[src/rtl/long_word_serializer.sv]
// Serializes one DATA_W-bit word into NBEATS BEAT_W-bit beats, LSB beat first, with last flag.
// Optional out_parity output (XOR of out_data) enabled by defining LONG_SER_PARITY_EN.
module long_word_serializer #(
    parameter int unsigned DATA_W = 129,
    parameter int unsigned BEAT_W = 64,
    localparam int unsigned NBEATS = (DATA_W + BEAT_W - 1) / BEAT_W,
    localparam int unsigned IDX_W  = (NBEATS > 1) ? $clog2(NBEATS) : 1
) (
    input  logic              clk,
    input  logic              rst_n,
    input  logic              in_valid,
    output logic              in_ready,
    input  logic [DATA_W-1:0] in_data,
    output logic              out_valid,
    input  logic              out_ready,
    output logic [BEAT_W-1:0] out_data,
    output logic [IDX_W-1:0]  out_idx,
    output logic              out_last
`ifdef LONG_SER_PARITY_EN
    ,
    output logic              out_parity
`endif
);

    localparam int unsigned PAD_W = NBEATS * BEAT_W;

    typedef enum logic {
        IDLE = 1'b0,
        SEND = 1'b1
    } state_t;

    state_t             state_q, state_d;
    logic [PAD_W-1:0]   hold_q, hold_d;
    logic [PAD_W-1:0]   in_pad;
    logic               valid_d;
    logic [BEAT_W-1:0]  data_d;
    logic [IDX_W-1:0]   idx_d;
    logic [IDX_W-1:0]   idx_inc;
    logic               last_d;
    logic               beat_done;
    logic               accept;

    // Zero-extended input so the final beat carries zero padding above DATA_W.
    assign in_pad    = PAD_W'(in_data);
    assign idx_inc   = out_idx + IDX_W'(1);
    assign beat_done = out_valid & out_ready;
    assign in_ready  = (state_q == IDLE) | (beat_done & out_last);
    assign accept    = in_valid & in_ready;

    // hold_q keeps the not-yet-presented beats, shifted down so the next beat sits at the bottom.
    always_comb begin
        state_d = state_q;
        hold_d  = hold_q;
        valid_d = out_valid;
        data_d  = out_data;
        idx_d   = out_idx;
        last_d  = out_last;
        if (accept) begin
            state_d = SEND;
            hold_d  = in_pad >> BEAT_W;
            valid_d = 1'b1;
            data_d  = in_pad[BEAT_W-1:0];
            idx_d   = '0;
            last_d  = (NBEATS == 1);
        end else if (beat_done) begin
            if (out_last) begin
                state_d = IDLE;
                valid_d = 1'b0;
            end else begin
                hold_d = hold_q >> BEAT_W;
                data_d = hold_q[BEAT_W-1:0];
                idx_d  = idx_inc;
                last_d = (idx_inc == IDX_W'(NBEATS - 1));
            end
        end
    end

    always_ff @(posedge clk or negedge rst_n) begin
        if (!rst_n) begin
            state_q   <= IDLE;
            hold_q    <= '0;
            out_valid <= 1'b0;
            out_data  <= '0;
            out_idx   <= '0;
            out_last  <= 1'b0;
        end else begin
            state_q   <= state_d;
            hold_q    <= hold_d;
            out_valid <= valid_d;
            out_data  <= data_d;
            out_idx   <= idx_d;
            out_last  <= last_d;
        end
    end

`ifdef LONG_SER_PARITY_EN
    // Parity tracks data_d so it stays aligned with out_data, including under backpressure.
    always_ff @(posedge clk or negedge rst_n) begin
        if (!rst_n) begin
            out_parity <= 1'b0;
        end else begin
            out_parity <= ^data_d;
        end
    end
`endif

endmodule
[config.mk]
export PLATFORM = asap7
export DESIGN_NAME = long_word_serializer
export DESIGN_NICKNAME = d
export VERILOG_FILES = /design/src/rtl/long_word_serializer.sv
export SDC_FILE = /design/constraint.sdc
export NUM_CORES = 1
export LEC_CHECK = 0
export BUFFER_PORTS_ARGS = -buffer_cell BUFx2_ASAP7_75t_R
export CAP_MARGIN = 20
export CORE_UTILIZATION = 40
export CORNER = WC
export DETAILED_ROUTE_END_ITERATION = 10
export GPL_TIMING_DRIVEN = 0
export HOLD_SLACK_MARGIN = 2.0
export PLACE_DENSITY = 0.65
export SLEW_MARGIN = 20
export SYNTH_ARGS = -nofsm -noshare
export SYNTH_HDL_FRONTEND = slang
export SYNTH_SLANG_ARGS = --single-unit
[constraint.sdc]
# times in ps, capacitances in fF
create_clock -name clk -period 660 [get_ports clk]
set_input_delay 33 -clock clk [delete_from_list [all_inputs] [get_ports clk]]
set_output_delay 33 -clock clk [all_outputs]
set_load 3 [all_outputs]
==> summary.txt, run 1 <==
status: finished clean
slowest cell on the critical path: DFFASRHQNx1
Crit path required time: 627 ps
All-Layer GR Usage: 0.1026
hold path cells: 5
hold_sp: in_valid
vias in the first global route: 8741
LEAKAGE: 1609 nW
sequential standard cell area: 50.42 um^2
peak supply drop: 0.003265 V
TritonCTS Buffers: 17
switching share of total power: 0.3718
core area: 257.2 um^2
Antenna Nets Post-Route: 0
# diodes: 0
Area Overhead vs Synth: 55.74%
Simple-Gate Fraction of Synth Area: 0.06883
Layout Nets: 1497
Mapped Cells: 618
Power Density: 6857 mW/mm^2
Die Height: 18.19 um
IO Port Bufs: 201
Clock Latency Late Sink: 123 ps
largest net degree at the start of global routing: 56
hpwl dp: 1977 um
Hold Crit Endpoint: state_q
routed vias/inst: 6.474
Multi-input gate area: 44.34 um^2
Clock Path Buffers: 2
Final Max Slew Viols: 0
Adder-Cell Fraction of Synth Area: 0
routed wire length per instance: 1.953 um
routed wire length: 2919 um
RSZ-0062 raised after global routing: false
slack of the worst reg-to-reg path: 226 ps
CP cell instances: INVx3, AO21x1, BUFx6f, BUFx12f, BUFx6f, BUFx2
sequential-to-total area share from yosys stat: 0.4808
Yosys warnings: 1
Max-slew headroom: 0.3747
First-pass DRT Iterations: 4
FMAX: 2114 MHz
CP endpoint kind: output port
Cell Area, Synth: 104.9 um^2
Final WS setup: 186.9 ps
Clock Pin Slew Worst Setup and Hold Paths: 22 ps
initial core utilization: 0.4077
DRT M2 WL: 992 um
Final period util: 0.7169
Sequential Power Share: 0.313
worst r2r src: state_q
final core utilization: 0.6349
# fillers: 1266
minimum clock period: 473.1 ps
Reg-to-Reg End: hold_q[53]
Sink Count: 133
Pint: 0.7019 mW
Comb pwr share: 0.520
xor-xnor portion of the synthesized cell area: 0.001529
Clk pwr share: 0.166
unique cell type count in the Yosys netlist: 23
grt total ovfl: 0
Die W: 18.19 um
largest family of logic cells by synthesized area: compound AO/OA/AOI/OAI gates
clock skew: 8.146 ps
WS Path Type: reg2out
synthesized area per cell: 0.1697 um^2
most used cell along the critical path: BUFx6f
Vias: 9678
hold_buf cts: 222
CTS HTree Levels: 4
Worst R2R Path Depth: 7
M3 wire len: 1515 um
Worst Max-Slew Pin Slew: 200.1 ps
Place WS: 263.1 ps
DIE AREA: 330.9 um^2
#FFs+latches synth: 133
CTS tree: built
first-pass GRT wire length: 4285 um
Final Setup Violations: 0
Final Hold Vio Count: 0
Row Count: 59
setup tns final: 0 ps
post-CTS resize count: 0
Crit Path Max Fanout: 10
initial DRC count: 127
HP Class: in2reg
worst path arrival time: 440 ps
CTS root buffer: BUFx4
switching power: 0.4164 mW
Critical Path Max Stage Delay: 116 ps
max-cap violations: 0
Compound-Gate Fraction of Synth Area: 0.3525
CP Launch Type: register
I/O Pins: 202
WL M4: 272 um
number of post-CTS setup repair buffers: 0
share of layout cells above drive strength 1: 0.5512
DR DRC count: 0
gp weighted congestion: 0.5495
[layer usage]
layer  part of all wire  vias up  GRT usage
M7                    0        -          0
M6                    0        0          0
M5                0.047        0    0.03201
M4                0.093      148    0.02942
M3                 0.52      641     0.2176
M2                 0.34     5223     0.2222
M1                    -     3666          -
[synth_stat cells (all sizes together)]
cell type / instances / area share
NOR2: 1 / 0.00083
AND2: 1 / 0.0014
AO32: 1 / 0.0011
AO21: 132 / 0.12
AOI221: 65 / 0.13
INV: 70 / 0.030
XNOR2: 1 / 0.0015
AND3: 1 / 0.00083
BUF: 79 / 0.066
AOI211: 64 / 0.11
OR3: 2 / 0.0017
NAND2: 1 / 0.00083
AND4: 65 / 0.063
TIEHI: 1 / 0.00042
AOI21: 1 / 0.0011
DFFASRHQN: 133 / 0.48
[critical path: cells and delay by family (launching register included)]
kind	cells	cell delay (ps)
compound gates	1	34
buf+inv	5	164
flops	1	116
[power groups by stage]
stage / combinational, mW / clock, mW / sequential (mW)
final: 0.583 / 0.186 / 0.351
after global routing: 0.610 / 0.194 / 0.356
after CTS: 0.525 / 0.188 / 0.350
after detailed placement: 0.464 / 0 / 0.354
after global placement: 0.460 / 0 / 0.353
after floorplan: 0.355 / 0 / 0.344
[per-stage QoR]
step | hold WS (ps) | power [mW] | instances | instance area, um^2
detailed placement | 41.45 | 0.8177 | 1071 | 129.7
global placement | 69.13 | 0.8132 | 1069 | 128.7
floorplan | 4.752 | 0.6990 | 750 | 110.6
global route | 1.301 | 1.159 | 1495 | 163.3
finish | 5.516 | 1.120 | 1495 | 163.3
CTS | -60.06 | 1.063 | 1325 | 150.9
[flip-flops by register name, indices dropped and copies added, names as in the netlist]
name / count
hold_q: 65
out_data: 64
out_idx: 2
out_last: 1
state_q: 1
[cell families (layout without fill, tap and decap cells)]
| logic type | after synthesis | count (layout) |
|---|---|---|
| compound gates | 263 | 263 |
| xor+xnor | 1 | 1 |
| buf+inv | 149 | 776 |
| flops | 133 | 133 |
| other cells | 1 | 133 |
| simple gates | 71 | 71 |
[area by class of cell]
class	count	area share
Tap cell	118	0.02107
Multi-Input combinational cell	335	0.2715
Clock inverter	10	0.005267
Tie cell	133	0.03562
Inverter	70	0.01902
Timing Repair Buffer	595	0.2707
Buffer	79	0.04259
Sequential cell	133	0.3087
Clock buffer	22	0.02553
[cells in the final DEF (no fill, tap or decap), drive strengths merged]
cell type / count
BUF: 696
NAND2: 1
AO32: 1
XNOR2: 1
AOI211: 64
AND3: 1
AOI221: 65
DFFASRHQN: 133
TIEHI: 133
AO21: 132
AOI21: 1
NOR2: 1
AND4: 65
INV: 80
AND2: 1
OR3: 2
[how the worst max path moves through the flow]
stage | startpoint | end | slack (ps) | depth (start not counted)
final | out_last | in_ready | 187 | 6
after global routing | out_last | in_ready | 167 | 6
after CTS | out_last | in_ready | 183 | 6
after detailed placement | state_q | hold_q[47] | 263 | 6
after global placement | rst_n | out_data[16] | 209 | 1
after floorplan | out_last | hold_q[42] | 293 | 7
(Power assumes the default switching activity.)
==> inputs of run 2 (changes only) <==
Settings changed: PLACE_DENSITY 0.65 to 0.67.
Clock period 660 ps to 430 ps, I/O delays scaled along.
==> summary.txt, run 2 (synthesized netlist as in run 1, its figures left out) <==
post-placement cell area: 129.6 um^2
Clock Path Buffers: 2
Reg-to-Reg End: out_data[37]
Die Height: 18.19 um
# diodes: 0
peak supply drop: 0.004353 V
CP endpoint kind: register
setup tns final: 0 ps
minimum clock period: 418.4 ps
Power Density: 10230 mW/mm^2
CTS tree: built
CP cell instances: BUFx2, OR3x1, BUFx4f, BUFx4f, AOI221x1, AO21x1, BUFx2
Worst Max-Slew Pin Slew: 122.4 ps
Antenna Nets Post-Route: 0
Final WS setup: 11.64 ps
LEAKAGE: 1642 nW
Crit Path Max Fanout: 10
RSZ-0062 raised after global routing: false
grt total ovfl: 0
IO Port Bufs: 201
sequential standard cell area: 50.42 um^2
Area Overhead vs Synth: 58.08%
CTS HTree Levels: 4
placed cell count: 1071
max-cap violations: 0
initial DRC count: 138
WS Path Type: reg2reg
WL M4: 286 um
routed vias/inst: 6.501
Max-slew headroom: 0.6175
Place WS: 37.41 ps
hpwl dp: 1989 um
worst path arrival time: 507 ps
CTS root buffer: BUFx4
most frequent cells in the layout: BUFx2, DFFASRHQNx1, TIEHIx1
gp weighted congestion: 0.5561
routed wire length per instance: 1.955 um
Clock Pin Slew Worst Setup and Hold Paths: 23 ps
DIE AREA: 330.9 um^2
First-pass DRT Iterations: 3
Final Hold Vio Count: 0
Hold Crit Endpoint: out_data[19]
routed wire length: 2977 um
Multi-input gate area: 44.35 um^2
Reg with most FFs: hold_q
Crit path required time: 519 ps
clock skew: 7.425 ps
TritonCTS Buffers: 17
Final period util: 0.9729
status: finished clean
Clock Latency Late Sink: 124 ps
DR DRC count: 0
first-pass GRT wire length: 4288 um
Cell Count, Final, Fillers Out: 1523
Largest register FFs: 65
Critical Path Max Stage Delay: 107 ps
DRT M2 WL: 1040 um
FMAX: 2390 MHz
hold_ws: 5.618 ps
Row Count: 59
core area: 257.2 um^2
# fillers: 1186
Sink Count: 133
Worst R2R Path Depth: 7
Die W: 18.19 um
hold path cells: 5
largest net degree at the start of global routing: 50
I/O Pins: 202
Layout Nets: 1525
All-Layer GR Usage: 0.1023
final instance area: 165.8 um^2
Vias: 9901
worst r2r src: state_q
Final Setup Violations: 0
hold_sp: in_data[19]
commonest non-fill, non-tap cell in the layout: BUFx2
M3 wire len: 1511 um
CP Launch Type: register
HP Class: in2reg
slowest cell on the critical path: DFFASRHQNx1
initial core utilization: 0.4077
share of layout cells above drive strength 1: 0.5609
Regs by FF count: hold_q x65, out_data x64, out_idx x2
slack of the worst reg-to-reg path: 12 ps
vias in the first global route: 8718
Final Max Slew Viols: 0
## run 2: repair_timing
item / in CTS / in global routing
gates cloned: 0 / 0
setup buffers: 2 / 2
setup endpoints to repair: 2 / 27
endpoints found under the hold margin: 264 / 82
hold buffers: 222 / 196
## run 2: per-layer routing
layer | part of all wire | track usage
M7 | 0 | 0
M6 | 0 | 0
M5 | 0.046 | 0.03412
M4 | 0.096 | 0.03013
M3 | 0.51 | 0.2115
M2 | 0.35 | 0.2256
## run 2: where the power goes
part / switching (mW) / internal (mW) / total (mW)
combinational: 0.420 / 0.435 / 0.857
clock: 0.120 / 0.179 / 0.299
sequential: 0.0900 / 0.450 / 0.540
## run 2: area by class of cell
class / instances / share of cell area
Tie cell: 133 / 0.03510
Multi-Input combinational cell: 335 / 0.2676
Tap cell: 118 / 0.02076
Clock inverter: 8 / 0.004486
Timing Repair Buffer: 625 / 0.2799
Sequential cell: 133 / 0.3042
Buffer: 77 / 0.04169
Inverter: 70 / 0.01874
Clock buffer: 24 / 0.02762
## run 2: critical path, delay by kind of cell, from the launching register on
kind	cells	cell delay [ps]
compound gates	2	53
simple gates	1	56
flops	1	107
buf+inv	4	165
## run 2: how the worst max path moves through the flow
stage / to / slack [ps] / start / depth (start not counted)
floorplan: hold_q[42] / 63 / out_last / 7
global placement: out_data[19] / -11 / rst_n / 1
detailed placement: hold_q[47] / 37 / state_q / 6
CTS: out_valid / 4 / state_q / 4
global route: out_data[37] / 1 / state_q / 7
finish: out_data[37] / 12 / state_q / 7
## run 2: through the flow
stage,util,total power [mW]
2_1_floorplan,-,1.072
3_3_place_gp,0.5005,1.247
3_5_place_dp,0.5038,1.254
4_1_cts,0.5880,1.645
5_1_grt,0.6445,1.755
6_report,0.6445,1.696
==> inputs of run 3 (changes only) <==
Settings changed: CORE_UTILIZATION 40 to 25, GPL_TIMING_DRIVEN 0 to default, PLACE_DENSITY 0.67 to 0.48.
==> summary.txt, run 3 (synthesized netlist as in run 1, its figures left out) <==
TritonCTS Buffers: 17
CP cell instances: BUFx2, INVx3, BUFx5, AND4x1, AOI221x1, AO21x2, BUFx2
Row Count: 75
slowest cell on the critical path: DFFASRHQNx1
Clock Pin Slew Worst Setup and Hold Paths: 22 ps
I/O Pins: 202
FMAX: 2383 MHz
commonest non-fill, non-tap cell in the layout: BUFx2
core area: 413.3 um^2
Reg with most FFs: hold_q
most frequent cells in the layout: BUFx2, DFFASRHQNx1, TIEHIx1
Layout Nets: 1538
Crit Path Max Fanout: 43
initial core utilization: 0.2537
CTS root buffer: BUFx4
RSZ-0062 raised after global routing: false
Largest register FFs: 65
Final Setup Violations: 0
routed wire length per instance: 2.061 um
worst r2r src: state_q
Final Max Slew Viols: 0
Power Density: 10150 mW/mm^2
HP Class: in2reg
CP startpoint: state_q
max-cap violations: 0
most used cell along the critical path: BUFx2
Place WS: 39.87 ps
Sink Count: 133
CTS tree: built
# diodes: 0
WS Path Type: reg2reg
Crit path required time: 549 ps
Worst R2R Path Depth: 7
peak supply drop: 0.002563 V
Die Height: 22.48 um
CP Launch Type: register
gp weighted congestion: 0.5215
routed wire length: 3231 um
Die W: 22.48 um
Clock Latency Late Sink: 128 ps
Critical Path Max Stage Delay: 92 ps
Final WS setup: 10.34 ps
IO Port Bufs: 201
DIE AREA: 505.4 um^2
initial DRC count: 124
grt total ovfl: 0
minimum clock period: 419.7 ps
First-pass DRT Iterations: 4
CTS HTree Levels: 4
# fillers: 2029
Final period util: 0.9759
share of layout cells above drive strength 1: 0.5649
CP endpoint kind: register
hold_sp: in_data[15]
Antenna Nets Post-Route: 0
All-Layer GR Usage: 0.07446
Vias: 9835
first-pass GRT wire length: 4681 um
Cell Count, Final, Fillers Out: 1568
status: finished, violations left
hold path cells: 4
clock skew: 7.516 ps
hpwl dp: 1983 um
Regs by FF count: hold_q x65, out_data x64, out_idx x2
Clock Path Buffers: 2
vias in the first global route: 8706
largest net degree at the start of global routing: 66
worst path arrival time: 539 ps
Worst Max-Slew Pin Slew: 190.9 ps
placed cell count: 1050
Final Hold Vio Count: 6
routed vias/inst: 6.272
hold_ws: -16.50 ps
DR DRC count: 0
LEAKAGE: 1635 nW
violations in the final reports: negative hold slack
Max-slew headroom: 0.4033
setup tns final: 0 ps
Area Overhead vs Synth: 59.73%
run 3: final cells by class:
| class | instances | area, um^2 | share of cell area |
|---|---|---|---|
| well taps | 150 | 4.374 | 0.02611 |
| repair buffers | 715 | 53.92 | 0.3219 |
| flip-flops and latches | 133 | 50.42 | 0.3010 |
| clock inverters | 4 | 0.3353 | 0.002002 |
| clock buffers | 28 | 5.132 | 0.03064 |
| inverters | 70 | 3.120 | 0.01863 |
| tie cells | 133 | 5.817 | 0.03473 |
| multi-input cells | 335 | 44.38 | 0.2650 |
run 3: worst max-delay path: cells and delay by family, from the launching register on:
kind                   cells  cell delay (ps)
AOI/OAI and AO/OA          2               72
buffers and inverters      4              147
DFF                        1               92
and+or+nand+nor            1               72
run 3: worst paths after layout:
kind                                 to  slack (ps)
setup / recovery           out_data[22]          10
hold / removal             out_data[15]         -16
setup reg to reg           out_data[22]          10
hold reg to reg              out_idx[1]         100
max in group asynchronous     hold_q[4]         272
min in group asynchronous    hold_q[43]          18
run 3: metal layers:
layer,wire [um],global-route usage,part of all wire,up-vias
M5,138,0.02999,0.043,0
M4,214,0.02312,0.066,139
M7,0,0,0,-
M6,0,0,0,0
M3,1658,0.1500,0.51,508
M1,-,-,-,3748
M2,1219,0.1617,0.38,5440
run 3: repair_timing:
item / CTS / global route
hold buffers: 220 / 263
cloned: 0 / 0
endpoints found under the setup margin: 1 / 26
setup buffers: 4 / 0
endpoints found under the hold margin: 201 / 131
pin swaps: 1 / 0
run 3: per-stage QoR:
step | cell area, um^2 | util | power (mW)
after floorplan | 110.6 | - | 1.072
after global placement | 126.0 | 0.3048 | 1.227
after detailed placement | 126.0 | 0.3048 | 1.230
after CTS | 148.0 | 0.3580 | 1.643
after global routing | 167.5 | 0.4052 | 1.773
final | 167.5 | 0.4052 | 1.699
run 3: report_power, final:
part / total, mW / internal, mW / switching, mW
logic: 0.850 / 0.433 / 0.416
registers: 0.538 / 0.450 / 0.0875
clock network: 0.311 / 0.193 / 0.118
total: 1.70 / 1.08 / 0.621
